### config.mk
export PLATFORM = asap7
export DESIGN_NAME = arith_pipe
export DESIGN_NICKNAME = d
export VERILOG_FILES = /design/src/rtl/arith_pipe.sv
export SDC_FILE = /design/constraint.sdc
export NUM_CORES = 1
export LEC_CHECK = 0
export BUFFER_PORTS_ARGS = -buffer_cell BUFx2_ASAP7_75t_R
export CAP_MARGIN = 30
export CORE_ASPECT_RATIO = 1.75
export CORE_MARGIN = 1
export CORE_UTILIZATION = 35
export CORNER = WC
export CTS_BUF_LIST = BUFx8_ASAP7_75t_R
export DETAILED_ROUTE_END_ITERATION = 8
export PLACE_DENSITY = 0.55
export SLEW_MARGIN = 20
export SYNTH_ARGS = -nofsm -noshare
export SYNTH_HDL_FRONTEND = slang
export SYNTH_SLANG_ARGS = --single-unit
### constraint.sdc
# times in ps, capacitances in fF
create_clock -name clk -period 710 [get_ports clk]
set_input_delay 142 -clock clk [delete_from_list [all_inputs] [get_ports clk]]
set_output_delay 142 -clock clk [all_outputs]
set_load 2 [all_outputs]
### src/rtl/arith_pipe.sv
// arith_pipe: add/sub/accumulate/load datapath feeding a STAGES-deep valid/ready pipeline
// Ports:
//   clk, reset          rising-edge clock, asynchronous active-high reset
//   a, b, c             operands (a for all ops, b for ADD, c is the SUB subtrahend)
//   op                  00=ADD a+b, 01=SUB a-c, 10=ACC acc+a, 11=LOAD a
//   sat                 1 saturates on carry/borrow, 0 wraps
//   in_valid/in_ready   operand handshake
//   out, out_flag       result and carry/borrow at the pipeline head
//   out_valid/out_ready result handshake
//   acc_monitor         accumulator register
//   occupancy_monitor   number of valid stages
module arith_pipe #(
    parameter int WIDTH = 8,
    parameter int STAGES = 2,
    localparam int OCC_W = $clog2(STAGES + 1)
) (
    input  logic             clk,
    input  logic             reset,
    input  logic [WIDTH-1:0] a,
    input  logic [WIDTH-1:0] b,
    input  logic [WIDTH-1:0] c,
    input  logic [1:0]       op,
    input  logic             sat,
    input  logic             in_valid,
    output logic             in_ready,
    output logic [WIDTH-1:0] out,
    output logic             out_flag,
    output logic             out_valid,
    input  logic             out_ready,
    output logic [WIDTH-1:0] acc_monitor,
    output logic [OCC_W-1:0] occupancy_monitor
);
    logic [WIDTH-1:0]  r_acc;
    logic [STAGES-1:0] r_v, r_f, w_adv;
    logic [WIDTH-1:0]  r_d [STAGES];
    logic [WIDTH:0]    w_add, w_sub, w_accsum;
    logic [WIDTH-1:0]  w_raw, w_res;
    logic              w_flag, w_accept;
    logic [OCC_W-1:0]  w_occ;

    assign w_add    = {1'b0, a} + {1'b0, b};
    assign w_sub    = {1'b0, a} - {1'b0, c};
    assign w_accsum = {1'b0, r_acc} + {1'b0, a};

    always_comb begin
        w_flag = op == 2'b00 ? w_add[WIDTH] : op == 2'b01 ? (c > a) : op == 2'b10 ? w_accsum[WIDTH] : 1'b0;
        w_raw  = op == 2'b00 ? w_add[WIDTH-1:0] : op == 2'b01 ? w_sub[WIDTH-1:0] : op == 2'b10 ? w_accsum[WIDTH-1:0] : a;
        // borrow saturates to zero, carry to all-ones; LOAD never flags
        w_res  = (sat && w_flag) ? (op == 2'b01 ? '0 : '1) : w_raw;
    end

    // stage i may advance iff the consumer takes the head or any stage at or after i is empty;
    // this is the unrolled form of adv[i] = !v[i] || adv[i+1]
    always_comb begin
        w_adv = '0;
        w_occ = '0;
        for (int i = 0; i < STAGES; i++) begin
            w_adv[i] = out_ready || ((~r_v >> i) != '0);
            w_occ    = w_occ + OCC_W'(r_v[i]);
        end
    end

    assign in_ready          = w_adv[0];
    assign w_accept          = in_valid && w_adv[0];
    assign out               = r_d[STAGES-1];
    assign out_flag          = r_f[STAGES-1];
    assign out_valid         = r_v[STAGES-1];
    assign acc_monitor       = r_acc;
    assign occupancy_monitor = w_occ;

    always_ff @(posedge clk or posedge reset) begin
        if (reset) begin
            r_acc <= '0;
            r_v   <= '0;
            r_f   <= '0;
            for (int i = 0; i < STAGES; i++) r_d[i] <= '0;
        end else begin
            // ACC and LOAD (op[1]=1) both write the final stage-1 result into acc
            if (w_accept && op[1]) r_acc <= w_res;
            if (w_adv[0]) begin
                r_v[0] <= w_accept;
                if (w_accept) begin
                    r_d[0] <= w_res;
                    r_f[0] <= w_flag;
                end
            end
            for (int i = 1; i < STAGES; i++) begin
                if (w_adv[i]) begin
                    r_v[i] <= r_v[i-1];
                    r_d[i] <= r_d[i-1];
                    r_f[i] <= r_f[i-1];
                end
            end
        end
    end
endmodule

Yosys cells after proc, flatten, opt, wreduce, memory -nomap -nowiden
Cells that the tools add are included.
{"block": "totals", "inputBits": 31, "reg_bits": 28, "wordCells": 31}
{"block": "classes", "muxes": 8, "reduce_logical": 8, "order_cmp": 1, "bitwise": 1, "n_addsub": 4, "eq_ne": 2}
{"op": "8-bit 2-to-1 mux", "count": 5}
{"op": "8-bit by 8-bit adder with 9-bit output", "count": 2}
{"op": "8-bit > comparator", "count": 1}
{"op": "8-bit subtractor", "count": 1}
{"op": "1-bit logical AND", "count": 3}
{"op": "1-bit 2-to-1 mux", "count": 3}
{"op": "1-bit by 1-bit adder with 2-bit output", "count": 1}
{"op": "2-bit by 1-bit equality test with 1-bit output, second input constant", "count": 1}
{"op": "2-bit equality test, second input constant", "count": 1}
{"op": "2-bit logical NOT", "count": 1}
{"op": "1-bit logical OR", "count": 2}
{"op": "2-bit NOT", "count": 1}
{"op": "2-bit AND reduction", "count": 1}
{"op": "2-bit nonzero test", "count": 1}

Depth between registers and ports, before layout
Gate-level depths: netlist (run 1).
{"block": "depth", "ltp_word": 6, "ltp_mapped": 12}

Worst setup path after synthesis (run 1)
No wires, ideal clock.
{"block": "synth_timing", "path_kind": "input -> register", "from": "input a[0]", "to": "register r_d[15] in the netlist's numbering", "path_stages": 12, "slack_ps": 103.0, "required_ps": 698.8, "setup_time_ps": 11.2, "arrival_ps": 595.9, "path_cell_list": "AND2x2 -> FAx1 -> INVx1 -> FAx1 -> INVx1 -> MAJx2 -> AO221x1 -> NAND2x1 -> XNOR2x2 -> OA221x2 -> OA211x2 -> BUFx2"}
{"block": "synth_via", "elab_chain_cells": 6, "word_cells_on_any_way": 12, "classes_between": "add/sub (3); order compare (1); mux (7); reduce/logical (1)"}
{"element": "start, declared", "line": "19", "source": "input logic [WIDTH-1:0] a,"}
{"element": "8-bit by 8-bit adder with 9-bit output", "line": "43", "source": "assign w_accsum = {1'b0, r_acc} + {1'b0, a};"}
{"element": "1-bit 2-to-1 mux (3 in series)", "line": "46", "source": "w_flag = op == 2'b00 ? w_add[WIDTH] : op == 2'b01 ? (c > a) : op == 2'b10 ? w_accsum[WIDTH] : 1'b0;"}
{"element": "1-bit logical AND", "line": "49", "source": "w_res = (sat && w_flag) ? (op == 2'b01 ? '0 : '1) : w_raw;"}
{"element": "8-bit 2-to-1 mux (*)", "line": "49"}
{"element": "end signal, assigned by index", "line": "90", "source": "r_d[i] <= r_d[i-1];"}
{"element": "end, declared", "line": "35", "source": "logic [WIDTH-1:0] r_d [STAGES];"}
Every way passes the cells marked *; elsewhere a longest branch is shown, timed or not.
A chain may end at the register's enable or synchronous reset.

Final worst setup path (run 1)
{"block": "layout_timing", "from": "register r_acc[0], in the netlist acc_monitor[0]", "to": "register r_d[13] in the netlist's numbering"}
{"block": "layout_via", "elab_chain_cells": 6, "word_cells_on_any_way": 9, "classes_between": "add/sub (1); mux (7); reduce/logical (1)"}
{"element": "start, declared", "line": "33", "source": "logic [WIDTH-1:0] r_acc;"}
{"element": "start signal, assigned", "line": "79", "source": "if (w_accept && op[1]) r_acc <= w_res;"}
{"element": "8-bit by 8-bit adder with 9-bit output (*)", "line": "43"}
{"element": "1-bit 2-to-1 mux (3 in series)", "line": "46"}
{"element": "1-bit logical AND", "line": "49"}
{"element": "8-bit 2-to-1 mux (*)", "line": "49"}
Marks and branches as above.

==> results of run 1 <==
cell families after synthesis:
family,count (synthesis)
adders and majority gates,18
buffers and inverters,74
and+or+nand+nor,90
xor gates and xnor gates,25
AOI/OAI and AO/OA,88
other,1
DFF,28
cell usage after synthesis (all sizes together) (2+ instances only):
cell,count,share of area
OA31,2,0.010
AND3,9,0.019
AO32,2,0.0056
MAJ,12,0.038
OR3,4,0.0084
BUF,31,0.065
AO211,5,0.028
NAND2,38,0.080
OAI21,2,0.0056
DFFASRHQN,28,0.25
OR2,11,0.023
XOR2,11,0.042
OA211,14,0.039
AOI22,6,0.021
AO22,9,0.029
AO21,16,0.034
INV,43,0.047
NOR2,4,0.0084
AO221,3,0.010
AND2,17,0.036
AOI21,4,0.011
OA21,15,0.037
FA,6,0.029
AND4,4,0.0098
XNOR2,14,0.054
OAI22,2,0.0070
OA22,2,0.0070
AOI221,3,0.015
sequential cells by signal, summed over array words and instances, names as in the netlist:
register     count
out              8
r_v              2
r_d              8
r_f              2
acc_monitor      8
worst register-to-register path, stage delays in order, from the launching register on:
cell,delay (ps)
DFFASRHQNx1,96
INVx1,27
AND2x2,38
FAx1,42
INVx1,32
FAx1,55
MAJx2,52
MAJx2,40
XNOR2x2,56
AO211x2,39
AO221x1,42
OA211x2,56
final cells by class:
class | instances | area, sq um | share of cell area
Multi-Input combinational cell | 221 | 26.33 | 0.5509
Sequential cell | 28 | 10.61 | 0.2221
Timing Repair Buffer | 53 | 3.864 | 0.08084
Tap cell | 106 | 3.091 | 0.06467
Inverter | 43 | 1.968 | 0.04118
Tie cell | 28 | 1.225 | 0.02563
Clock buffer | 4 | 0.6998 | 0.01464
through the flow:
stage	hold slack (ps)	util	setup WS, ps	cell area (sq um)
after CTS	85.00	0.4069	126.6	47.79
final	85.13	0.4069	128.7	47.79
after detailed placement	83.44	0.4009	77.53	47.09
after global placement	85.05	0.4009	77.11	47.09
after floorplan	80.41	-	103.0	42.85
after global routing	89.65	0.4069	109.4	47.79
metal layers:
metal / vias up / global-route usage / wire length (microns)
M1: 1147 / - / -
M2: 1588 / 0.1189 / 275
M3: 89 / 0.1581 / 499
M4: 30 / 0.01176 / 43
M5: 0 / 0.02092 / 33
M6: 0 / 0 / 0
M7: - / 0 / 0
how the worst max path moves through the flow:
stage	from	to	slack, ps	cells after the start
final	acc_monitor[0]	r_d[13]	129	11
after global routing	acc_monitor[0]	r_d[13]	109	11
after CTS	acc_monitor[0]	r_d[13]	127	11
after detailed placement	a[0]	acc_monitor[7]	78	12
after global placement	a[0]	r_d[15]	77	12
after floorplan	a[0]	r_d[15]	103	12
power breakdown:
group / internal (mW) / switching (mW) / total, mW
logic: 0.0449 / 0.0417 / 0.0869
registers: 0.0476 / 0.00724 / 0.0549
clock network: 0.0150 / 0.0107 / 0.0257
==> out/metrics.cfg, run 1 <==
[layout]
layout_common_cells = BUFx2 (53), NAND2x1 (38), INVx1 (37), DFFASRHQNx1 (28), TIEHIx1 (28)
antenna_cells_inserted = 0
finish.net_count = 415
num-fill-cells = 657
synthToLayoutAreaGrowth_pct = 14.69
final_common_cell = BUFx2
drive_gt1_frac = 0.4483
layoutNonFillerInstCount = 483

[synthesis]
ys_async_sr_fraction = 1.000
synthSimpleGateAreaFrac = 0.1942
synth_compound_area_frac = 0.2740
syn-instance-count = 324
synth_xor_xnor_area_share = 0.09657
ys_types = 41
synth_comb_area_leader = compound AO/OA/AOI/OAI gates
syn_avg_cell_area_sq_um = 0.1286
synth_sequential_area_ratio = 0.2547
synthesis.area_sq_um = 41.67
postSynth.topFlopCell = DFFASRHQNx1
synth-adder-area-share = 0.06718
synth-warning-count = 1
yosys_register_bits = 28

[sta]
rsz_0062_raised_after_global_routing = false
worstMarginPinSlew_ps = 187.2
maxClockFrequency_ghz = 1.720
report.final.hold_viol_count = 0
slew_violations = 0
final-setup-viol-count = 0
setup_clock_skew_after_layout_ps = 3.715
slew-limit-headroom = 0.4151
final.setup.tns_ps = 0
final_period_minus_worst_setup_slack_ps = 581.3
final.period_utilization = 0.8188

[clock_network]
clock_sinks = 28
cts-root-to-sink-buffers = 2
post_cts.resized_instances = 0
ctsHtreeMaxLevel = 1
path_clk_slew_ps = 26
cts-root-buf = BUFx8
clkLatencyLatePin_ps = 66
tritoncts.num_buffers = 3
cts_tree = built
post-cts-setup-buffers = 0
post_cts_hold_buffer_count = 0

[power_and_ir_drop]
power.density_cell_area_nw_per_um2 = 3505
power_leakage_nw = 405.2
peakVddDrop_mv = 0.6977
post-layout-total-power_mw = 0.1675

[setup_path]
crit_chain = INVx1, AND2x2, FAx1, INVx1, FAx1, MAJx2, MAJx2, XNOR2x2, AO211x2, AO221x1, OA211x2
reg2reg_depth = 11
timing.critical_path.slowest_cell_delay_ps = 96
r2r-end = r_d[13]
critical_path_source_type = flop
cpLargestDelayFamily = adder cells
worstSetupEndpointType = flop
cpMaxStageDelayCell = DFFASRHQNx1
setup.worst_path.class = flop to flop
critical_path.n_buffers_inverters = 2
worst_ep_required_time_ps = 769
critical_path.max_fanout = 3
timing.critical_path.arrival_ps = 641
rrSetupSlack_ps = 129
critical_path.reg2reg.startpoint = acc_monitor[0]

[floorplan]
initial_core_util = 0.3548
rows = 53
die_h_microns = 16.43
die_area_sq_um = 168.4
dieWidth_microns = 10.25
top_level_ports = 52
placeableCoreArea_sq_um = 117.5

[routing]
drt-vias-per-instance = 5.909
finalWirelength_microns = 851
detail_route.drc_violations = 0
post_drt_wl_per_cell_microns = 1.762
vias = 2854
drt_first_iter_violations = 56
drt.antenna.violating_nets = 0
drt_first_pass_iters = 3

[placed_design]
place_inst = 479
gp_congestion = 0.5138
port_buffers = 51
hpwl_microns = 718.3

[grt]
grt.total_usage = 0.06509
grt_max_degree = 29
grt_pass1_wl_mm = 1.378
grt_overflow = 0
grt_pass1_vias = 2883

[flow_run]
cap_violations = 0

[hold_path]
worst_hold_path_type = flop to flop
timing.hold.worst.start = acc_monitor[1]
hold_end = acc_monitor[1]
whs_path_depth = 1

[outcome]
status = completed

No activity file was read; power rests on OpenSTA's default activity.
==> inputs of run 2 (changes only) <==
clock period = 590 ps   (was 710 ps; I/O delays follow)
==> run 2 against run 1 <==
Register-to-register slack got worse by 110 ps; design area rose by 2.6%; global-route usage rose by 0.19 points; combinational power increased by 24%; largest cell class unchanged.
==> out/metrics.cfg, run 2 (synthesized netlist as in run 1, its figures left out) <==
[clock_network]
clkLatencyLatePin_ps = 66
post_cts_hold_buffer_count = 0
post_cts.resized_instances = 0
path_clk_slew_ps = 27
cts-root-to-sink-buffers = 2
cts-root-buf = BUFx8
cts_tree = built
clock_sinks = 28
ctsHtreeMaxLevel = 1
tritoncts.num_buffers = 3

[layout]
final_common_cell = BUFx2
synthToLayoutAreaGrowth_pct = 17.67
antenna_cells_inserted = 0
finish.net_count = 432
drive_gt1_frac = 0.4721
layout_common_cells = BUFx2 (70), NAND2x1 (38), INVx1 (37), DFFASRHQNx1 (28), TIEHIx1 (28)
layoutNonFillerInstCount = 500

[floorplan]
rows = 53
top_level_ports = 52
die_h_microns = 16.43
die_area_sq_um = 168.4
placeableCoreArea_sq_um = 117.5
dieWidth_microns = 10.25
initial_core_util = 0.3548

[setup_path]
critical_path.n_buffers_inverters = 2
worstSetupPathDepth = 11
crit_chain = INVx1, AND2x2, FAx1, INVx1, FAx1, MAJx2, MAJx2, XNOR2x2, AO211x2, AO221x1, OA211x2
timing.critical_path.slowest_cell_delay_ps = 91
worstSetupEndpointType = flop
cpMaxStageDelayCell = DFFASRHQNx1
timing.critical_path.arrival_ps = 630
reg2reg_depth = 11
critical_path.max_fanout = 3
worst_ep_required_time_ps = 649
setup.worst_path.class = flop to flop
cpLargestDelayFamily = adder cells
critical_path_source_type = flop

[grt]
grt_use_m2 = 0.1195
grt.total_usage = 0.06697
grt_pass1_vias = 2936
use_m3 = 0.1656
grt_max_degree = 29
grt_overflow = 0
gr-usage-m4 = 0.01176
grt_pass1_wl_mm = 1.395
grt.busiest_layer = M3

[routing]
drt_first_iter_violations = 89
drt_first_pass_iters = 4
detail_route.drc_violations = 0
drt-vias-per-instance = 5.892
vias = 2946
finalWirelength_microns = 877
drt.antenna.violating_nets = 0
post_drt_wl_per_cell_microns = 1.754

[sta]
final.setup.tns_ps = 0
final_period_minus_worst_setup_slack_ps = 571.2
rsz_0062_raised_after_global_routing = true
report.final.hold_viol_count = 0
slew_violations = 0
setup_clock_skew_after_layout_ps = 3.329
final.period_utilization = 0.9681
maxClockFrequency_ghz = 1.751
worstMarginPinSlew_ps = 182.9
final-setup-viol-count = 0
slew-limit-headroom = 0.4286

[placed_design]
hpwl_microns = 758
port_buffers = 51
gp_congestion = 0.5107
place_inst = 495

[hold_path]
worst_hold_path_type = input port to flop
whs_path_depth = 3

[power_and_ir_drop]
peakVddDrop_mv = 0.9555
power_leakage_nw = 422.8
power.density_cell_area_nw_per_um2 = 4184

[outcome]
status = completed

[flow_run]
cap_violations = 0

[run 2: cell types whose count changed in the layout (fill, tap and decap cells not counted), sizes merged]
cell	before	now
BUF	57	74
[run 2: report_power, final]
group          total, mW  switching [mW]  internal [mW]
registers         0.0661         0.00875         0.0573
clock network     0.0309          0.0129         0.0180
logic              0.108          0.0512         0.0566
[run 2: per-layer routing]
metal	share of wire	routed length, microns
M7	0	0
M4	0.051	45
M5	0.032	28
M2	0.31	272
M6	0	0
M3	0.60	530
[run 2: worst paths after layout]
path / start / end / slack, ps
setup reg to reg: acc_monitor[0] / r_d[13] / 19
hold / removal: in_valid / r_v[0] / 82
hold reg to reg: acc_monitor[1] / acc_monitor[1] / 88
setup / recovery: acc_monitor[0] / r_d[13] / 19
max in group asynchronous: reset / r_d[10] / 455
min in group asynchronous: reset / out[7] / 93
[run 2: stage by stage]
| stage | hold WS, ps | power, mW | utilization | area (sq um) | worst slack [ps] |
|---|---|---|---|---|---|
| floorplan | 80.41 | 0.1601 | - | 42.85 | 4.645 |
| global placement | 84.71 | 0.1748 | 0.4109 | 48.26 | -11.68 |
| detailed placement | 85.10 | 0.1753 | 0.4109 | 48.26 | -19.03 |
| CTS | 80.41 | 0.2062 | 0.4168 | 48.96 | 12.02 |
| global route | 82.88 | 0.2139 | 0.4175 | 49.03 | -2.261 |
| finish | 82.02 | 0.2052 | 0.4175 | 49.03 | 18.83 |
[run 2: layout make-up]
type / instances / area [sq um]
Fill cell: 681 / 68.42
Multi-Input combinational cell: 221 / 26.33
Sequential cell: 28 / 10.61
Timing Repair Buffer: 70 / 5.103
Tap cell: 106 / 3.091
Inverter: 43 / 1.968
Tie cell: 28 / 1.225
Clock buffer: 4 / 0.6998
[run 2: worst reg2reg max path, stage delays in order, from the launching register on]
cell and delay, ps:
DFFASRHQNx1 91, INVx1 24, AND2x2 37, FAx1 39
INVx1 33, FAx1 55, MAJx2 52, MAJx2 40
XNOR2x2 56, AO211x2 39, AO221x1 42, OA211x2 56
[run 2: repair_timing]
item                       4_1_cts  5_1_grt
hold endpoints to repair         0        0
setup endpoints to repair        0        1
setup buffers                    0        1
==> inputs of run 3 (changes only) <==
==> constraint.sdc (replaced) <==
# times in ps, capacitances in fF
create_clock -name clk -period 590 [get_ports clk]
set_input_delay 29.5 -clock clk [delete_from_list [all_inputs] [get_ports clk]]
set_output_delay 29.5 -clock clk [all_outputs]
set_load 2 [all_outputs]
==> run 3 against run 2 <==
First-iteration DRC count down 42%; sequential power about the same; count of clock-buffer cells in the layout unchanged; non-clock buffer count down 16; clock skew down 0.35 ps; combinational power about the same.
==> out/metrics.cfg, run 3 (synthesized netlist as in run 1, its figures left out) <==
[power_and_ir_drop]
power_leakage_nw = 406.5
power.density_cell_area_nw_per_um2 = 4219
post-layout-total-power_mw = 0.2020
peakVddDrop_mv = 0.8668

[layout]
final_core_utilization = 0.4076
finish.net_count = 416
layout_common_cells = BUFx2 (54), NAND2x1 (38), INVx1 (36), DFFASRHQNx1 (28), TIEHIx1 (28)
final_common_cell = BUFx2
drive_gt1_frac = 0.4524
layoutNonFillerInstCount = 484
final_cell_area_sq_um = 47.88
synthToLayoutAreaGrowth_pct = 14.90
antenna_cells_inserted = 0

[sta]
setup_ws_ps = 16.13
rsz_0062_raised_after_global_routing = false
setup_clock_skew_after_layout_ps = 2.980
final.period_utilization = 0.9727
final_period_minus_worst_setup_slack_ps = 573.9
slew-limit-headroom = 0.4163
maxClockFrequency_ghz = 1.743
worstMarginPinSlew_ps = 186.8
report.final.hold_viol_count = 0
slew_violations = 0
final.setup.tns_ps = 0
final-setup-viol-count = 0
fin_hold_ws_ps = 5.849

[routing]
drt_first_iter_violations = 52
post_drt_wl_per_cell_microns = 1.736
drt_first_pass_iters = 4
detail_route.drc_violations = 0
drt-vias-per-instance = 5.977
vias = 2893
drt.antenna.violating_nets = 0
finalWirelength_microns = 840

[floorplan]
rows = 53
top_level_ports = 52
dieWidth_microns = 10.25
die_area_sq_um = 168.4
placeableCoreArea_sq_um = 117.5
die_h_microns = 16.43
initial_core_util = 0.3548

[placed_design]
place_area_sq_um = 47.09
gp_congestion = 0.5128
place_worst_setup_slack_ps = 21.55
hpwl_microns = 710.9
port_buffers = 51
place_inst = 479

[setup_path]
worstSetupEndpointType = flop
timing.critical_path.arrival_ps = 633
critical_path_source_type = flop
worst_ep_required_time_ps = 649
critical_path.max_fanout = 3
setup.worst_path.class = flop to flop

[grt]
grt_pass1_wl_mm = 1.346
grt_pass1_vias = 2857
grt_overflow = 0
grt.total_usage = 0.06312
grt_max_degree = 29

[flow_run]
cap_violations = 0

[clock_network]
clock_sinks = 28
cts-root-to-sink-buffers = 2
path_clk_slew_ps = 27
post-cts-setup-buffers = 0
ctsHtreeMaxLevel = 1
clkLatencyLatePin_ps = 66
tritoncts.num_buffers = 3
cts-root-buf = BUFx8
cts_tree = built

[hold_path]
worst_hold_path_type = input port to async pin

[outcome]
status = completed

==> run 3: final cells by class <==
type,count,area (sq um)
Tie cell,28,1.225
Multi-Input combinational cell,221,26.33
Inverter,43,1.983
Clock buffer,4,0.6998
Sequential cell,28,10.61
Fill cell,670,69.58
Tap cell,106,3.091
Timing Repair Buffer,54,3.937
==> run 3: repair_timing <==
action	in CTS	in global routing
hold buffers	1	0
resized for setup	0	1
setup endpoints to repair	0	1
hold endpoints to repair	1	0
==> run 3: layer usage <==
layer | up-vias | track usage | share of wire | routed length [microns]
M1 | 1149 | - | - | -
M3 | 98 | 0.1543 | 0.58 | 491
M4 | 27 | 0.01026 | 0.055 | 46
M6 | 0 | 0 | 0 | 0
M5 | 0 | 0.01821 | 0.029 | 24
M2 | 1619 | 0.1171 | 0.33 | 277
M7 | - | 0 | 0 | 0
==> run 3: worst max-delay path, cell delays in order, from the launching register on <==
cell         delay, ps
DFFASRHQNx1        101
INVx2               20
AND2x2              35
FAx1                41
INVx1               31
FAx1                55
MAJx2               52
MAJx2               38
XNOR2x2             55
AO211x2             39
AO221x1             42
OA211x2             56
==> run 3: power by group <==
group	leakage (nW)	total (mW)	switching [mW]	internal [mW]
logic	317	0.105	0.0500	0.0541
registers	76.4	0.0662	0.00888	0.0573
clock network	13.2	0.0313	0.0132	0.0180
==> run 3: final timing paths <==
path                           startpoint             end  slack (ps)  cells after the start
setup / recovery           acc_monitor[0]         r_d[13]          16                     11
hold / removal                      reset  acc_monitor[7]           6                      2
setup reg to reg           acc_monitor[0]         r_d[13]          16                     11
hold reg to reg            acc_monitor[1]  acc_monitor[1]          85                      1
max in group asynchronous           reset  acc_monitor[2]         540                      2
min in group clk                      sat  acc_monitor[5]          11                      3
